This design was run with modified .lib files in place of the original ASAP7 PDK's. Gate delays, capacitances and power were changed (see the excerpt below), so these are not the results of the original ASAP7. The PDK's .lef, .gds and wire RC files are unchanged.

**src/rtl/alu_sequencer.sv**
```systemverilog
// alu_sequencer
// -----------------------------------------------------------------------------
// Register-file front end for a combinational WIDTH-bit ALU. It accepts one
// command at a time over a valid/ready handshake. It reads operand A from
// R[rd] and operand B from R[rs] or an immediate. It presents the operands and
// the control code to the ALU, writes the returned result into R[rd], and
// returns a result beat over a second valid/ready handshake.
//
// Each command runs as IDLE (accept) -> EXEC (ALU sample, R[rd] write) ->
// RESP (result beat held until res_ready).
//
// Optional feature macro: ALU_SEQ_STICKY_CARRY_EN
//   defined   : sticky_carry accumulates ADD/SUB carries. CLRF (1110) clears it
//               and returns 0 / carry 0 / zero 1.
//   undefined : sticky_carry is tied 0. CLRF is an ordinary unsupported code.
//
// Ports
//   clk, rst_n        clock (rising edge), asynchronous active-low reset
//   cmd_valid/ready   command handshake
//   cmd_op            operation code
//   cmd_rd            destination register, also the operand A source
//   cmd_rs            operand B register
//   cmd_use_imm       1 selects cmd_imm as operand B
//   cmd_imm           immediate operand
//   alu_a/b/ctrl      operands and control code presented to the ALU
//   alu_out/carry/zero  ALU result, carry and zero flag
//   res_valid/ready   result handshake
//   res_data          result value
//   res_carry         result carry
//   res_zero          result zero flag
//   sticky_carry      accumulated carry (feature-dependent)
// -----------------------------------------------------------------------------
module alu_sequencer #(
   parameter int WIDTH = 6,
   parameter int NREG  = 4
) (
   input  logic             clk,
   input  logic             rst_n,
   input  logic             cmd_valid,
   output logic             cmd_ready,
   input  logic [3:0]       cmd_op,
   input  logic [1:0]       cmd_rd,
   input  logic [1:0]       cmd_rs,
   input  logic             cmd_use_imm,
   input  logic [WIDTH-1:0] cmd_imm,
   output logic [WIDTH-1:0] alu_a,
   output logic [WIDTH-1:0] alu_b,
   output logic [3:0]       alu_ctrl,
   input  logic [WIDTH-1:0] alu_out,
   input  logic             alu_carry,
   input  logic             alu_zero,
   output logic             res_valid,
   input  logic             res_ready,
   output logic [WIDTH-1:0] res_data,
   output logic             res_carry,
   output logic             res_zero,
   output logic             sticky_carry
);

   localparam logic [1:0] S_IDLE = 2'd0;
   localparam logic [1:0] S_EXEC = 2'd1;
   localparam logic [1:0] S_RESP = 2'd2;

   localparam logic [3:0] OP_ADD  = 4'b0010;
   localparam logic [3:0] OP_SUB  = 4'b0110;
   localparam logic [3:0] OP_SLT  = 4'b1000;
   localparam logic [3:0] OP_CLRF = 4'b1110;
   localparam logic [3:0] OP_LOAD = 4'b1111;

   logic [1:0]       r_state;
   logic [3:0]       r_op;
   logic [1:0]       r_rd;
   logic [WIDTH-1:0] r_a;
   logic [WIDTH-1:0] r_b;
   logic [3:0]       r_ctrl;
   logic [WIDTH-1:0] r_regs [NREG];
   logic [WIDTH-1:0] r_res_data;
   logic             r_res_carry;
   logic             r_res_zero;

   logic [WIDTH-1:0] w_b;
   logic [WIDTH-1:0] w_res_data;
   logic             w_res_carry;
   logic             w_res_zero;

   assign w_b = cmd_use_imm ? cmd_imm : r_regs[cmd_rs];

   // Result selection during EXEC. Codes 0000..1000 come from the ALU.
   // LOAD bypasses the ALU. CLRF and unsupported codes fall through to the
   // defaults: 0, carry 0, zero 1.
   always_comb begin
      w_res_data  = '0;
      w_res_carry = 1'b0;
      w_res_zero  = 1'b1;
      if (r_op == OP_LOAD) begin
         w_res_data = r_b;
         w_res_zero = (r_b == '0);
      end else if (r_op <= OP_SLT) begin
         w_res_data  = alu_out;
         w_res_carry = alu_carry;
         w_res_zero  = alu_zero;
      end
   end

   always_ff @(posedge clk or negedge rst_n) begin
      if (!rst_n) begin
         r_state     <= S_IDLE;
         r_op        <= '0;
         r_rd        <= '0;
         r_a         <= '0;
         r_b         <= '0;
         r_ctrl      <= '0;
         r_res_data  <= '0;
         r_res_carry <= 1'b0;
         r_res_zero  <= 1'b0;
         for (int i = 0; i < NREG; i++) r_regs[i] <= '0;
      end else begin
         case (r_state)
            S_IDLE: begin
               if (cmd_valid) begin
                  // Both operands are read here, before any write, so
                  // rd == rs sees the pre-operation value on A and B.
                  r_op    <= cmd_op;
                  r_rd    <= cmd_rd;
                  r_a     <= r_regs[cmd_rd];
                  r_b     <= w_b;
                  r_ctrl  <= (cmd_op == OP_LOAD) ? 4'b0000 : cmd_op;
                  r_state <= S_EXEC;
               end
            end
            S_EXEC: begin
               r_res_data   <= w_res_data;
               r_res_carry  <= w_res_carry;
               r_res_zero   <= w_res_zero;
               r_regs[r_rd] <= w_res_data;
               r_state      <= S_RESP;
            end
            S_RESP: begin
               if (res_ready) r_state <= S_IDLE;
            end
            default: r_state <= S_IDLE;
         endcase
      end
   end

`ifdef ALU_SEQ_STICKY_CARRY_EN
   logic r_sticky;

   always_ff @(posedge clk or negedge rst_n) begin
      if (!rst_n) begin
         r_sticky <= 1'b0;
      end else if (r_state == S_EXEC) begin
         if (r_op == OP_CLRF)
            r_sticky <= 1'b0;
         else if ((r_op == OP_ADD || r_op == OP_SUB) && alu_carry)
            r_sticky <= 1'b1;
      end
   end

   assign sticky_carry = r_sticky;
`else
   assign sticky_carry = 1'b0;
`endif

   // The operand latches drive the ALU directly. They hold outside EXEC,
   // which is harmless because the ALU is combinational.
   assign alu_a     = r_a;
   assign alu_b     = r_b;
   assign alu_ctrl  = r_ctrl;
   assign cmd_ready = (r_state == S_IDLE);
   assign res_valid = (r_state == S_RESP);
   assign res_data  = r_res_data;
   assign res_carry = r_res_carry;
   assign res_zero  = r_res_zero;

endmodule
```
**config.mk**
```make
export PLATFORM = asap7
export DESIGN_NAME = alu_sequencer
export DESIGN_NICKNAME = d
export VERILOG_FILES = /design/src/rtl/alu_sequencer.sv
export SDC_FILE = /design/constraint.sdc
export NUM_CORES = 1
export LEC_CHECK = 0
export BUFFER_PORTS_ARGS = -buffer_cell BUFx4_ASAP7_75t_R
export CORE_ASPECT_RATIO = 1.1
export CORE_MARGIN = 0.5
export CORE_UTILIZATION = 50
export CORNER = TC
export DETAILED_ROUTE_END_ITERATION = 12
export HOLD_SLACK_MARGIN = 5.0
export PLACE_DENSITY = 0.76
export REMOVE_ABC_BUFFERS = 1
export SLEW_MARGIN = 15
export SYNTH_ARGS = -nofsm -noshare
export SYNTH_HDL_FRONTEND = slang
export SYNTH_SLANG_ARGS = --single-unit
export TC_NLDM_LIB_FILES = /design/modified/asap7sc7p5t_AO_RVT_TT_nldm_211120.lib /design/modified/asap7sc7p5t_INVBUF_RVT_TT_nldm_220122.lib /design/modified/asap7sc7p5t_OA_RVT_TT_nldm_211120.lib /design/modified/asap7sc7p5t_SIMPLE_RVT_TT_nldm_211120.lib /design/modified/asap7sc7p5t_SEQ_RVT_TT_nldm_220123.lib
```
**constraint.sdc**
```tcl
# times in ps, capacitances in fF
create_clock -name clk -period 250 [get_ports clk]
set_input_delay 50 -clock clk [delete_from_list [all_inputs] [get_ports clk]]
set_output_delay 50 -clock clk [all_outputs]
set_load 5 [all_outputs]
```
**asap7_excerpts/config.mk**
```make
# Some lines of asap7/config.mk
# The design's config.mk overrides what is set with ?=.
export DONT_USE_CELLS          = *x1p*_ASAP7* *xp*_ASAP7*
export DONT_USE_CELLS          += SDF* ICG*
export MIN_ROUTING_LAYER       ?= M2
export MIN_CLK_ROUTING_LAYER   ?= M4
export MAX_ROUTING_LAYER       ?= M7
```
**asap7_excerpts/tech.lef**
```lef
# Some lines of asap7/lef/asap7_tech_1x_201209.lef
LAYER M2
  TYPE ROUTING ;
  DIRECTION HORIZONTAL ;
  WIDTH 0.018 ;
  PITCH 0.045 0.036 ;
END M2
LAYER M3
  TYPE ROUTING ;
  DIRECTION VERTICAL ;
  PITCH 0.036 ;
  WIDTH 0.018 ;
END M3
LAYER M4
  TYPE ROUTING ;
  DIRECTION HORIZONTAL ;
  PITCH 0.048 ;
  WIDTH 0.024 ;
END M4
LAYER M5
  TYPE ROUTING ;
  DIRECTION VERTICAL ;
  PITCH 0.048 ;
  WIDTH 0.024 ;
END M5
LAYER M6
  TYPE ROUTING ;
  DIRECTION HORIZONTAL ;
  PITCH 0.064 ;
  WIDTH 0.032 ;
END M6
LAYER M7
  TYPE ROUTING ;
  DIRECTION VERTICAL ;
  PITCH 0.064 ;
  WIDTH 0.032 ;
  TYPE ROUTING ;
  DIRECTION VERTICAL ;
END M7
# Some lines of asap7/lef/asap7sc7p5t_28_R_1x_220121a.lef
SITE asap7sc7p5t
  CLASS CORE ;
  SIZE 0.054 BY 0.270 ;
END asap7sc7p5t
```
**asap7_excerpts/setRC.tcl**
```tcl
# Some lines of asap7/setRC.tcl
# kohm/um and fF/um, for estimates until the routed wires are extracted.
set_layer_rc -layer M2 -resistance 4.62311E-02 -capacitance 1.84542E-01
set_layer_rc -layer M3 -resistance 3.63251E-02 -capacitance 1.53955E-01
set_layer_rc -layer M4 -resistance 2.03083E-02 -capacitance 1.89434E-01
set_layer_rc -layer M5 -resistance 1.93005E-02 -capacitance 1.71593E-01
set_layer_rc -layer M6 -resistance 1.18619E-02 -capacitance 1.76146E-01
set_layer_rc -layer M7 -resistance 1.25311E-02 -capacitance 1.47030E-01
set_wire_rc -signal -resistance 3.23151E-02 -capacitance 1.73323E-01
set_wire_rc -clock -resistance 5.13971E-02 -capacitance 1.44549E-01
```
**asap7_excerpts/modified/cells.lib**
```liberty
/* modified .lib: these are not the original PDK's values */
/* Excerpt of the modified library that the flow read. It holds, for a selection of cell families,
   the type with the most total area after synthesis (run 1). It also covers part of the worst setup
   path after synthesis (run 1). Some of that path's arcs have their delay table, with only the
   index points near the path's slews and loads. The other tables are samples, cut to their first
   index points. Units and nominal conditions, the same in each file, are given once. Other cells,
   attributes and tables are omitted. */
/* /design/modified/asap7sc7p5t_AO_RVT_TT_nldm_211120.lib (modified) */
library (asap7sc7p5t_AO_RVT_TT_nldm_211120) {
  delay_model : table_lookup;
  capacitive_load_unit (1,ff);
  leakage_power_unit : "1pW";
  time_unit : "1ps";
  voltage_unit : "1V";
  nom_voltage : 0.7;
  lu_table_template (delay_template_7x7_x1) {
    variable_1 : input_net_transition;
    variable_2 : total_output_net_capacitance;
  }
  cell (AO21x1_ASAP7_75t_R) {
    area : 0.08748;
    leakage_power () {
      value : 179.573;
    }
    pin (Y) {
      direction : output;
      function : "(A1 * A2) + (B)";
      max_capacitance : 46.08;
      timing () {
        related_pin : "A1";
        timing_sense : positive_unate;
        timing_type : combinational;
        cell_rise (delay_template_7x7_x1) {
          index_1 ("5, 10");
          index_2 ("0.72, 1.44");
          values ( \
            "16.1554, 19.3262", \
            "17.2288, 20.3982" \
          );
        }
      }
    }
    pin (A1) {
      direction : input;
      capacitance : 0.467061;
    }
    pin (A2) {
      direction : input;
      capacitance : 0.478817;
    }
    pin (B) {
      direction : input;
      capacitance : 0.479419;
    }
  }
}
/* /design/modified/asap7sc7p5t_INVBUF_RVT_TT_nldm_220122.lib (modified) */
library (asap7sc7p5t_INVBUF_RVT_TT_nldm_211120) {
  lu_table_template (delay_template_7x7_x1) {
    variable_1 : input_net_transition;
    variable_2 : total_output_net_capacitance;
  }
  cell (BUFx2_ASAP7_75t_R) {
    area : 0.0729;
    leakage_power () {
      value : 331.515;
    }
    pin (Y) {
      direction : output;
      function : "A";
      max_capacitance : 92.16;
    }
    pin (A) {
      direction : input;
      capacitance : 0.582364;
    }
  }
  cell (BUFx6f_ASAP7_75t_R) {
    area : 0.1458;
    pin (Y) {
      direction : output;
      function : "A";
      max_capacitance : 184.32;
      timing () {
        related_pin : "A";
        timing_sense : positive_unate;
        timing_type : combinational;
        cell_fall (delay_template_7x7_x1) {
          index_1 ("10, 20, 40");
          index_2 ("2.88, 5.76, 11.52");
          values ( \
            "18.3932, 20.7336, 24.6517", \
            "22.1108, 24.4181, 28.3366", \
            "28.3646, 30.7864, 34.841" \
          );
        }
      }
    }
    pin (A) {
      direction : input;
      capacitance : 1.31113;
    }
  }
  cell (INVx1_ASAP7_75t_R) {
    area : 0.04374;
    leakage_power () {
      value : 89.5279;
    }
    pin (Y) {
      direction : output;
      function : "!A";
      max_capacitance : 46.08;
      timing () {
        related_pin : "A";
        timing_sense : negative_unate;
        timing_type : combinational;
        cell_fall (delay_template_7x7_x1) {
          index_1 ("20, 40, 80");
          index_2 ("2.88, 5.76, 11.52");
          values ( \
            "14.5373, 21.8806, 36.6552", \
            "19.4207, 27.6887, 42.3875", \
            "26.2253, 37.2426, 53.7486" \
          );
        }
      }
    }
    pin (A) {
      direction : input;
      capacitance : 0.582732;
    }
  }
}
/* /design/modified/asap7sc7p5t_OA_RVT_TT_nldm_211120.lib (modified) */
library (asap7sc7p5t_OA_RVT_TT_nldm_211120) {
  lu_table_template (delay_template_7x7_x1) {
    variable_1 : input_net_transition;
    variable_2 : total_output_net_capacitance;
  }
  power_lut_template (power_template_7x7_x1) {
    variable_1 : input_transition_time;
    variable_2 : total_output_net_capacitance;
  }
  cell (OA211x2_ASAP7_75t_R) {
    area : 0.11664;
    leakage_power () {
      value : 418.297;
    }
    pin (Y) {
      direction : output;
      function : "(A1 * B * C) + (A2 * B * C)";
      max_capacitance : 92.16;
      timing () {
        related_pin : "A2";
        timing_sense : positive_unate;
        timing_type : combinational;
        cell_fall (delay_template_7x7_x1) {
          index_1 ("10, 20");
          index_2 ("1.44, 2.88");
          values ( \
            "32.2293, 36.1087", \
            "35.0776, 38.9527" \
          );
        }
      }
      internal_power () {
        related_pin : "C";
        when : "(!A1 * A2 * B)";
        rise_power (power_template_7x7_x1) {
          index_1 ("5, 10, 20");
          index_2 ("1.44, 2.88");
          values ( \
            "0.326587, 0.337315", \
            "0.323167, 0.334136", \
            "0.32073, 0.330858" \
          );
        }
      }
    }
    pin (A1) {
      direction : input;
      capacitance : 0.375831;
    }
    pin (A2) {
      direction : input;
      capacitance : 0.398019;
    }
    pin (B) {
      direction : input;
      capacitance : 0.303235;
    }
    pin (C) {
      direction : input;
      capacitance : 0.31143;
    }
  }
}
/* /design/modified/asap7sc7p5t_SIMPLE_RVT_TT_nldm_211120.lib (modified) */
library (asap7sc7p5t_SIMPLE_RVT_TT_nldm_211120) {
  lu_table_template (delay_template_7x7_x1) {
    variable_1 : input_net_transition;
    variable_2 : total_output_net_capacitance;
  }
  power_lut_template (power_template_7x7_x1) {
    variable_1 : input_transition_time;
    variable_2 : total_output_net_capacitance;
  }
  cell (AND2x2_ASAP7_75t_R) {
    area : 0.08748;
    leakage_power () {
      value : 407.418;
    }
    pin (Y) {
      direction : output;
      function : "(A * B)";
      max_capacitance : 92.16;
    }
    pin (A) {
      direction : input;
      capacitance : 0.425327;
    }
    pin (B) {
      direction : input;
      capacitance : 0.463163;
    }
  }
  cell (AND2x4_ASAP7_75t_R) {
    area : 0.1458;
    pin (Y) {
      direction : output;
      function : "(A * B)";
      max_capacitance : 184.32;
      timing () {
        related_pin : "A";
        timing_sense : positive_unate;
        timing_type : combinational;
        cell_fall (delay_template_7x7_x1) {
          index_1 ("40, 80");
          index_2 ("5.76, 11.52");
          values ( \
            "41.1131, 47.4798", \
            "52.8297, 59.4328" \
          );
        }
      }
    }
    pin (A) {
      direction : input;
      capacitance : 0.900082;
    }
    pin (B) {
      direction : input;
      capacitance : 0.868047;
    }
  }
  cell (NAND2x1_ASAP7_75t_R) {
    area : 0.08748;
    leakage_power () {
      value : 153.276;
    }
    pin (Y) {
      direction : output;
      function : "(!A) + (!B)";
      max_capacitance : 46.08;
      internal_power () {
        related_pin : "B";
        rise_power (power_template_7x7_x1) {
          index_1 ("5, 10, 20");
          index_2 ("0.72, 1.44, 2.88");
          values ( \
            "0.269514, 0.280235, 0.288918", \
            "0.258911, 0.267311, 0.277027", \
            "0.248422, 0.254813, 0.264495" \
          );
        }
      }
    }
    pin (A) {
      direction : input;
      capacitance : 0.802048;
    }
    pin (B) {
      direction : input;
      capacitance : 0.802168;
    }
  }
  cell (NAND2x2_ASAP7_75t_R) {
    area : 0.1458;
    pin (Y) {
      direction : output;
      function : "(!A) + (!B)";
      max_capacitance : 92.16;
      timing () {
        related_pin : "B";
        timing_sense : negative_unate;
        timing_type : combinational;
        cell_rise (delay_template_7x7_x1) {
          index_1 ("5, 10, 20");
          index_2 ("1.44, 2.88, 5.76, 11.52");
          values ( \
            "6.6756, 9.07725, 13.7135, 22.73", \
            "8.0301, 10.4096, 14.9935, 24.0393", \
            "10.4916, 13.1971, 17.7851, 26.7915" \
          );
        }
      }
    }
    pin (A) {
      direction : input;
      capacitance : 1.55686;
    }
    pin (B) {
      direction : input;
      capacitance : 1.65201;
    }
  }
  cell (NOR2x1_ASAP7_75t_R) {
    area : 0.08748;
    leakage_power () {
      value : 208.44;
    }
    pin (Y) {
      direction : output;
      function : "(!A * !B)";
      max_capacitance : 46.08;
      timing () {
        related_pin : "A";
        timing_sense : negative_unate;
        timing_type : combinational;
        cell_rise (delay_template_7x7_x1) {
          index_1 ("5, 10, 20");
          index_2 ("0.72, 1.44");
          values ( \
            "9.49606, 12.3667", \
            "11.0345, 13.9278", \
            "13.4771, 16.6966" \
          );
        }
      }
    }
    pin (A) {
      direction : input;
      capacitance : 0.741006;
    }
    pin (B) {
      direction : input;
      capacitance : 0.752713;
    }
  }
  cell (OR3x1_ASAP7_75t_R) {
    area : 0.08748;
    leakage_power () {
      value : 159.046;
    }
    pin (Y) {
      direction : output;
      function : "(A) + (B) + (C)";
      max_capacitance : 46.08;
      timing () {
        related_pin : "A";
        timing_sense : positive_unate;
        timing_type : combinational;
        cell_rise (delay_template_7x7_x1) {
          index_1 ("5, 10");
          index_2 ("0.72, 1.44");
          values ( \
            "11.5751, 14.2375", \
            "13.0329, 15.6904" \
          );
        }
      }
    }
    pin (A) {
      direction : input;
      capacitance : 0.632915;
    }
    pin (B) {
      direction : input;
      capacitance : 0.591776;
    }
    pin (C) {
      direction : input;
      capacitance : 0.592082;
    }
  }
  cell (TIEHIx1_ASAP7_75t_R) {
    area : 0.04374;
    leakage_power () {
      value : 1.70982;
    }
    pin (H) {
      direction : output;
      function : "1";
    }
  }
}
/* /design/modified/asap7sc7p5t_SEQ_RVT_TT_nldm_220123.lib (modified) */
library (asap7sc7p5t_SEQ_RVT_TT_nldm_220123) {
  lu_table_template (delay_template_7x7) {
    variable_1 : input_net_transition;
    variable_2 : total_output_net_capacitance;
  }
  power_lut_template (passive_power_template_7x1) {
    variable_1 : input_transition_time;
  }
  cell (DFFASRHQNx1_ASAP7_75t_R) {
    area : 0.37908;
    leakage_power () {
      value : 383.778;
    }
    pin (QN) {
      direction : output;
      function : "IQN";
      max_capacitance : 46.08;
      timing () {
        related_pin : "CLK";
        timing_sense : non_unate;
        timing_type : rising_edge;
        cell_fall (delay_template_7x7) {
          index_1 ("5, 10");
          index_2 ("1.44, 2.88, 5.76");
          values ( \
            "51.7384, 59.8223, 71.7743", \
            "53.2735, 61.3614, 73.3133" \
          );
        }
      }
    }
    pin (CLK) {
      direction : input;
      capacitance : 0.351803;
      internal_power () {
        when : "(!D * !RESETN * !SETN * !QN)";
        rise_power (passive_power_template_7x1) {
          index_1 ("5, 10");
          values ( \
            "0.355129, 0.351264" \
          );
        }
      }
    }
    pin (D) {
      direction : input;
      capacitance : 0.426876;
    }
    pin (RESETN) {
      direction : input;
      capacitance : 0.56224;
    }
    pin (SETN) {
      direction : input;
      capacitance : 0.820382;
    }
    ff (IQN,IQNN) {
      clear : "!SETN";
      clocked_on : "CLK";
      next_state : "!D";
      preset : "!RESETN";
    }
  }
}
```
# results with the modified .lib
; ---- The excerpt's cells in the synthesized netlist (run 1)
[synth_cell_usage]
columns = cell, count, total_area_um2
row1 = DFFASRHQNx1, 56, 21.228
row2 = NAND2x1, 53, 4.636
row3 = OA211x2, 34, 3.966
row4 = INVx1, 55, 2.406
row5 = AO21x1, 18, 1.575
row6 = OR3x1, 13, 1.137
row7 = BUFx2, 12, 0.875
row8 = BUFx6f, 5, 0.729
row9 = NOR2x1, 6, 0.525
row10 = AND2x2, 3, 0.262
row11 = AND2x4, 1, 0.146
row12 = NAND2x2, 1, 0.146
row13 = TIEHIx1, 1, 0.044
row14 = types not in the excerpt (10), 63, 6.415
row15 = all cells, 321, 44.090

; ---- Slew, load and delay along the worst setup path after synthesis (run 1)
; OpenSTA, ideal clock, no wires.
[synth_launch]
kind = flip-flop to flip-flop
launch_clk_at_ps = 0.0
[synth_path_arcs]
columns = cell, pins, edge_in_out, input_transition_ps, load_fF, arc_delay_ps, t_out_ps
row1 = DFFASRHQNx1, CLK to QN, rise to fall, 0.0, 4.41, 64.6, 64.6
row2 = AND2x4, A to Y, fall to fall, 42.6, 6.65, 42.9, 107.5
row3 = NAND2x2, B to Y, fall to rise, 19.9, 4.79, 16.2, 123.7
row4 = INVx1, A to Y, rise to fall, 21.6, 3.66, 16.9, 140.6
row5 = BUFx3, A to Y, fall to fall, 22.2, 5.60, 29.6, 170.3
row6 = OA211x2, A2 to Y, fall to fall, 18.0, 1.31, 34.2, 204.4
row7 = BUFx6f, A to Y, fall to fall, 14.8, 0.42, 18.2, 222.6
[synth_path_end]
arrival_ps = 222.6
t_required_ps = 243.3
path_slack_ps = 20.7

# results with the modified .lib
==> reports/metrics.cfg, run 1 <==
[detailed_routing]
drc = 0
dr.first_iter.drc_count = 71
detailroute.via_count = 3160
firstDrtPassIters = 4
vias_per_cell = 6.35
ant_nets = 0
wl_per_cell_um = 1.70
routed_wl_um = 849

[floorplanning]
die_w_um = 9.95
start_util = 0.509
dieArea_um2 = 108
fp-row-count = 36
core_um2 = 86.6
dieHeight_um = 10.8
num_io_pins = 54

[placement]
portBuffers = 52
dp_cells = 483
placed_area_um2 = 52.4
place_hpwl_um = 637
gp_congestion = 0.564

[global_route]
grt_overflow = 0
grt_pass1_vias = 2886
grt_max_degree = 57
grt_pass1_wl_um = 1390
track_usage = 0.0999

[worst_setup_path]
slowest_delay_ps = 72
r2r_cells = 6
path_depth = 3
slowest_stage = DFFASRHQNx1
worstSetupPathType = flop to primary output
cp_num_buf_inv = 2
r2r-start = r_state[0]
crit_path_start_kind = flop
crit_path_max_fanout = 3
worstPathCellList = INVx2 > AND2x2 > BUFx4f
crit_required_ps = 200
cp.arrival_ps = 193
crit_family = flip-flops
reg2reg_slack_ps = 19
cp-end-kind = primary output
worstReg2RegEnd = alu_b[5]

[pwr]
p_per_area_nw_per_um2 = 33200
p_total_mw = 1.78
p_leak_nw = 67.2
peakVddDrop_mv = 8.61

[timing]
slew_violations = 0
slew_headroom = 0.615
tightest_slew_ps = 123
rsz0062_at_grt = false
finalCriticalPeriod_ps = 243
fmax_mhz = 4110
report.final.setup_viol = 0
tns_ps = 0
hold_violations = 0
fin_crit_sh = 0.973
finClkSkew_ps = 8.23

[finish]
instances_no_fill = 498
area_growth_pct = 21.5
layout.nets = 452
antenna_cells = 0
drive_above_1_share = 0.347
stdcell_area_um2 = 53.6

[hold_path]
whs_path_depth = 2
hold_path_class = input port to flop
min_from = cmd_op[3]
hold_path_end = r_op[3]

[synth]
synth_adder_area_share = 0
seq_area_frac_synth = 0.481
synthSimpleGateAreaFrac = 0.188
avgSynthCellArea_um2 = 0.137
synth-xor-area-share = 0
synth_compound_area_frac = 0.230
synth_comb_area_leader = compound AO/OA/AOI/OAI gates
synthCells = 321
syn-cell-area_um2 = 44.1
yosysWarnings = 1
ys_types = 23
synth_seq_cells = 56

[clock_tree]
cts_root_buf = BUFx2
clkSlewWorstSetupHoldPaths_ps = 46
cts_max_path_buffers = 2
cts_num_sinks = 56
cts_tree = built
cts_made_buffers = 5
htreeDepth = 2
clk_latency_ps = 61

[flow_run]
cap_violations = 0

[status]
status = finished clean

==> how the worst max path moves through the flow <==
stage | to | startpoint
after floorplan | alu_ctrl[0] | r_state[1]
after global placement | alu_b[3] | r_state[0]
after detailed placement | alu_b[3] | r_state[0]
after CTS | cmd_ready | r_state[0]
after global routing | res_valid | r_state[1]
final | res_valid | r_state[1]
==> where the power goes <==
part,total (mW),internal [mW],switching [mW]
sequential,0.718,0.622,0.0962
clock,0.103,0.0328,0.0703
combinational,0.960,0.592,0.368
==> flip-flops by register name (all words and copies together), names as in the netlist <==
name	flops
alu_ctrl	4
res_data	6
res_carry	1
r_rd	2
res_zero	1
r_regs	24
alu_a	6
r_op	4
r_state	2
alu_b	6
==> final cells by class <==
type	instances	area, um2
clock buffers	6	0.437
tie cells	57	2.49
repair buffers	63	6.33
inverters	55	2.42
clock inverters	2	0.160
flip-flops and latches	56	21.2
well taps	72	2.10
multi-input cells	187	18.4
fillers	490	33.0
==> synthesized netlist by cell type <==
| library cell | n | area share |
|---|---|---|
| DFFASRHQNx1 | 56 | 0.48 |
| INVx1 | 55 | 0.055 |
| NAND2x1 | 53 | 0.11 |
| OA21x2 | 36 | 0.083 |
| OA211x2 | 34 | 0.090 |
| AO21x1 | 18 | 0.036 |
| OR3x1 | 13 | 0.026 |
| BUFx2 | 12 | 0.020 |
| OR4x1 | 10 | 0.023 |
| AO32x1 | 7 | 0.019 |
| NOR2x1 | 6 | 0.012 |
| BUFx6f | 5 | 0.017 |
| BUFx3 | 4 | 0.0079 |
| AND2x2 | 3 | 0.0060 |
| AND2x4 | 1 | 0.0033 |
| AND3x1 | 1 | 0.0020 |
| AND4x1 | 1 | 0.0023 |
| NAND2x2 | 1 | 0.0033 |
| OAI21x1 | 1 | 0.0026 |
| OR2x2 | 1 | 0.0020 |
| OR5x1 | 1 | 0.0026 |
| TIEHIx1 | 1 | 0.00099 |
| TIELOx1 | 1 | 0.00099 |
==> layer usage <==
layer  wire (um)  vias to the layer above  track usage  share of wire
M5            28                        0       0.0302          0.033
M6             0                        0            0              0
M3           432                      193        0.198           0.51
M7             0                        -            0              0
M1             -                     1218            -              -
M4            72                       39       0.0174          0.085
M2           315                     1710        0.247           0.37
==> cell families (layout without fill, tap and decap cells) <==
logic type | after synthesis | count (layout)
and+or+nand+nor | 91 | 91
AOI/OAI and AO/OA | 96 | 96
other | 2 | 57
DFF | 56 | 56
buffers and inverters | 76 | 126
==> worst register-to-register path: cells and delay by family (launching register included) <==
family	cells	stage delay [ps]
DFF	1	70
and+or+nand+nor	2	39
AOI/OAI and AO/OA	1	29
buffers and inverters	3	75
==> stage by stage <==
step | hold slack [ps] | util | setup slack, ps
3_3_place_gp | 59.9 | 0.605 | 44.6
3_5_place_dp | 59.9 | 0.605 | 41.1
2_1_floorplan | 31.2 | - | -30.6
5_1_grt | 14.1 | 0.619 | 1.29
6_report | 17.4 | 0.619 | 6.80
4_1_cts | 5.05 | 0.615 | 0.194
==> cell usage in the layout (no fill, tap or decap), drive strengths merged <==
cell,count
INV,57
AND3,1
NOR2,6
OR5,1
OR3,13
OR2,1
TIELO,1
OA21,36
OR4,10
OAI21,1
BUF,69
NAND2,54
DFFASRHQN,56
AO21,18
OA211,34
AND4,1
AO32,7
AND2,4
TIEHI,56
==> repair_timing <==
action,4_1_cts,5_1_grt
cloned,0,0
pin swaps,0,2
hold buffers,0,2
hold endpoints to repair,0,5
endpoints found under the setup margin,2,2
setup buffers,3,2
resized for setup,1,2
(Power assumes the default switching activity.)
==> inputs of run 2 (changes only) <==
- PLACE_DENSITY: 0.76 -> 0.73
- REMOVE_ABC_BUFFERS: 1 -> unset
# results with the modified .lib
==> run 2 against run 1 <==
Cell area is 0.41% higher. Clock-buffer cell count up 2. Utilization up 0.25 points. Global-route usage grew 0.42 points. Wire length is 4.4% higher. Largest power group unchanged. Critical path depth is the same. Worst hold slack got worse by 9.3 ps. Sequential share of layout area down 0.16 points.
==> reports/metrics.cfg, run 2 (synthesized netlist as in run 1, its figures left out) <==
[finish]
area_growth_pct = 22.0
regMostFlops = r_regs
largest_reg_flops = 24
drive_above_1_share = 0.344
layout.nets = 450
antenna_cells = 0
layout_common_cells = 56 x DFFASRHQNx1, 56 x TIEHIx1, 54 x INVx1
stdcell_area_um2 = 53.8

[pwr]
pwr-share-comb = 0.530
p_per_area_nw_per_um2 = 33700
intPower_mw = 1.28
p_leak_nw = 68.6
p_switching_uw = 530
pwr-share-seq = 0.393
p_total_mw = 1.81
power.share.clock = 0.077
swShare = 0.292
peakVddDrop_mv = 7.86

[timing]
report.final.setup_viol = 0
finClkSkew_ps = 6.57
tightest_slew_ps = 109
finalCriticalPeriod_ps = 246
fin_crit_sh = 0.983
slew_headroom = 0.661
hold_violations = 0
rsz0062_at_grt = true
slew_violations = 0
fmax_mhz = 4070

[worst_setup_path]
worstPathCellList = BUFx3 > AND2x4 > BUFx6f
reg2reg_slack_ps = 21
crit_path_start_kind = flop
slowest_stage = DFFASRHQNx1
r2r_cells = 5
crit_path_max_fanout = 2
cp-end-kind = primary output
crit_required_ps = 200
worstSetupPathType = flop to primary output
slowest_delay_ps = 64
cp.arrival_ps = 196

[floorplanning]
num_io_pins = 54
fp-row-count = 36
dieHeight_um = 10.8
core_um2 = 86.6
die_w_um = 9.95
start_util = 0.509
dieArea_um2 = 108

[status]
status = finished clean

[detailed_routing]
dr_wl_m4_um = 67
firstDrtPassIters = 2
wl_per_cell_um = 1.79
vias_per_cell = 6.53
highest_layer = M5
routed_wl_um = 886
dr.first_iter.drc_count = 58
m3_length_um = 436
drc = 0
wl_m2_um = 337
ant_nets = 0
detailroute.via_count = 3240

[global_route]
grt_pass1_vias = 3013
grt_pass1_wl_um = 1420
grt_max_degree = 57
track_usage = 0.104
grt_overflow = 0

[hold_path]
hold_path_class = input port to asynchronous set/reset pin

[placement]
placed_area_um2 = 52.5
place_hpwl_um = 651
gp_congestion = 0.591
portBuffers = 52

[clock_tree]
cts_root_buf = BUFx2
clkSlewWorstSetupHoldPaths_ps = 44
cts_num_sinks = 56
cts_made_buffers = 5
cts_max_path_buffers = 2
htreeDepth = 2
cts_tree = built
clk_latency_ps = 61

[flow_run]
cap_violations = 0

## run 2: changes by cell type in the layout (fill, tap and decap cells not counted), sizes merged
cell,before,now
INV,57,55
## run 2: per-stage QoR
stage	setup slack (ps)	hold WS, ps	util	setup TNS (ps)	cells
2_1_floorplan	20.7	31.2	-	0	376
3_3_place_gp	32.3	60.0	0.606	0	485
3_5_place_dp	25.1	60.1	0.606	0	485
4_1_cts	3.80	5.12	0.620	0	495
5_1_grt	-7.78	6.43	0.621	-7.78	496
6_report	4.13	8.07	0.621	0	496
## run 2: worst max-delay path, delay by kind of cell, from the launching register on
| family | cells | cell delay (ps) |
|---|---|---|
| buffers and inverters | 2 | 46 |
| DFF | 1 | 64 |
| and+or+nand+nor | 1 | 24 |
## run 2: path summary, 6_finish.rpt
path / end / startpoint
worst max-delay path: res_valid / r_state[0]
worst min-delay path: res_data[1] / rst_n
worst max register to register: r_regs[1] / r_state[0]
worst min register to register: r_regs[23] / r_regs[23]
max in group asynchronous: r_regs[6] / rst_n
min in group clk: r_op[3] / cmd_op[3]
## run 2: area by class of cell
cell class                 count  area, um2
tap                           72       2.10
timing repair buffer          61       6.17
sequential                    56       21.2
clock buffer                   8      0.919
fill                         490       32.8
inverter                      55       2.42
multi-input combinational    187       18.5
tie                           57       2.49
## run 2: power groups by stage
stage / logic, mW / registers [mW] / clock network (mW)
after floorplan: 0.789 / 0.716 / 0
after global placement: 0.936 / 0.727 / 0
after detailed placement: 0.944 / 0.729 / 0
after CTS: 0.961 / 0.713 / 0.142
after global routing: 0.996 / 0.722 / 0.149
final: 0.962 / 0.713 / 0.140
## run 2: routing by layer
| layer | vias to the layer above | track usage |
|---|---|---|
| M1 | 1214 | - |
| M2 | 1780 | 0.248 |
| M3 | 197 | 0.203 |
| M4 | 49 | 0.0204 |
| M5 | 0 | 0.0440 |
| M6 | 0 | 0 |
| M7 | - | 0 |
## run 2: what timing repair did
item	in CTS	in global routing
setup buffers	2	0
cloned	0	0
hold buffers	0	1
endpoints found under the hold margin	0	1
resized for setup	4	2
setup endpoints to repair	1	3
==> inputs of run 3 (changes only) <==
- CORE_MARGIN: 0.5 -> 1
- PLACE_DENSITY: 0.73 -> unset
- PLACE_DENSITY_LB_ADDON: unset -> 0.25
# results with the modified .lib
==> run 3 against run 2 <==
Global-route usage fell by 1.7 points. Clock skew rose by 0.13 ps. Clock-buffer cell count fell by 2. Worst setup slack improved by 3.9 ps. Maximum frequency rose by 1.6%. Sequential cell count did not move. Via count rose by 1.8%. Sequential share of layout area rose by 0.35 points. Critical path depth did not move.
==> reports/metrics.cfg, run 3 (synthesized netlist as in run 1, its figures left out) <==
[global_route]
grt_pass1_wl_um = 1460
grt_max_degree = 57
grt_overflow = 0
grt_pass1_vias = 2949
track_usage = 0.0875

[clock_tree]
cts_max_path_buffers = 2
clkSlewWorstSetupHoldPaths_ps = 43
htreeDepth = 2
clk_latency_ps = 60
cts_root_buf = BUFx2
cts_num_sinks = 56
cts_tree = built
cts_made_buffers = 5
holdBufCountCts = 0

[worst_setup_path]
worstReg2RegEnd = r_op[2]
r2r_cells = 7
reg2reg_slack_ps = 20
crit_family = flip-flops
cp.arrival_ps = 192
cp-end-kind = primary output
crit_required_ps = 200
crit_path_start_kind = flop
cp_num_buf_inv = 2
worstSetupPathType = flop to primary output
worstPathCellList = BUFx3 > AND2x4 > BUFx4f
r2r-start = r_state[0]
slowest_stage = DFFASRHQNx1
slowest_delay_ps = 62
crit_path_max_fanout = 2

[floorplanning]
start_util = 0.509
die_w_um = 11.0
dieArea_um2 = 130
fp-row-count = 36
num_io_pins = 54
core_um2 = 86.6
dieHeight_um = 11.8

[flow_run]
cap_violations = 0

[pwr]
peakVddDrop_mv = 8.06
p_per_area_nw_per_um2 = 33300
p_leak_nw = 66.8

[finish]
instances_no_fill = 494
regMostFlops = r_regs
num-fill-cells = 486
area_growth_pct = 21.0
largest_reg_flops = 24
layout.nets = 449
drive_above_1_share = 0.341
layout_common_cells = 56 x DFFASRHQNx1, 56 x TIEHIx1, 54 x INVx1
antenna_cells = 0

[placement]
dp_cells = 483
portBuffers = 52
place_hpwl_um = 667
gp_congestion = 0.578
dp_slack_ps = 34.7

[detailed_routing]
wl_per_cell_um = 1.84
routed_wl_um = 911
ant_nets = 0
drc = 0
vias_per_cell = 6.67
firstDrtPassIters = 4
dr.first_iter.drc_count = 69
detailroute.via_count = 3297

[timing]
finalCriticalPeriod_ps = 242
fmax_mhz = 4130
setup_ws_ps = 8.02
tightest_slew_ps = 115
slew_headroom = 0.639
tns_ps = 0
rsz0062_at_grt = false
report.final.setup_viol = 0
hold_violations = 0
slew_violations = 0
finClkSkew_ps = 6.69
fin_crit_sh = 0.968

[hold_path]
hold_path_class = input port to asynchronous set/reset pin

[status]
status = finished clean

==> run 3: layout make-up <==
type / instances / area [um2] / share of cell area
inverter: 55 / 2.42 / 0.0454
multi-input combinational: 187 / 18.5 / 0.346
clock buffer: 6 / 0.481 / 0.00902
tie: 57 / 2.49 / 0.0467
tap: 72 / 2.10 / 0.0394
timing repair buffer: 60 / 6.07 / 0.114
clock inverter: 1 / 0.0729 / 0.00137
sequential: 56 / 21.2 / 0.398
==> run 3: worst reg2reg max path: cells and delay by family (launching register included) <==
family | cells | stage delay [ps]
AO/OA/AOI/OAI | 1 | 16
AND/OR/NAND/NOR | 3 | 45
flip-flops | 1 | 62
buffers and inverters | 3 | 99
==> run 3: metal layers <==
layer  global-route usage  routed length [um]  up-vias
M6                      0                   0        0
M3                  0.182                 470      211
M2                  0.201                 329     1835
M1                      -                   -     1211
M5                 0.0246                  29        0
M7                      0                   0        -
M4                 0.0200                  81       40
==> run 3: worst max-delay path by stage <==
stage / from / endpoint / cells after the start
global placement: r_state[1] / alu_b[3] / 5
finish: r_state[0] / cmd_ready / 3
global route: r_state[0] / cmd_ready / 3
CTS: r_state[0] / res_valid / 3
floorplan: r_state[0] / alu_b[4] / 6
detailed placement: r_state[1] / r_op[2] / 6
==> run 3: report_power, final <==
group          total, mW  switching, mW  internal (mW)
combinational      0.963          0.371          0.592
clock              0.100         0.0670         0.0332
sequential         0.715         0.0925          0.622
total               1.78          0.530           1.25
==> run 3: through the flow <==
step / util / cell area (um2) / total power [mW] / hold slack, ps
6_report: 0.616 / 53.3 / 1.78 / 11.0
5_1_grt: 0.616 / 53.3 / 1.83 / 8.63
2_1_floorplan: - / 46.5 / 1.50 / 31.2
3_5_place_dp: 0.604 / 52.3 / 1.67 / 60.0
3_3_place_gp: 0.604 / 52.3 / 1.66 / 60.2
4_1_cts: 0.615 / 53.2 / 1.78 / 9.51
==> run 3: what timing repair did <==
item	in CTS	in global routing
setup endpoints to repair	1	1
setup buffers	4	0
gates resized for setup	3	2
endpoints found under the hold margin	0	0
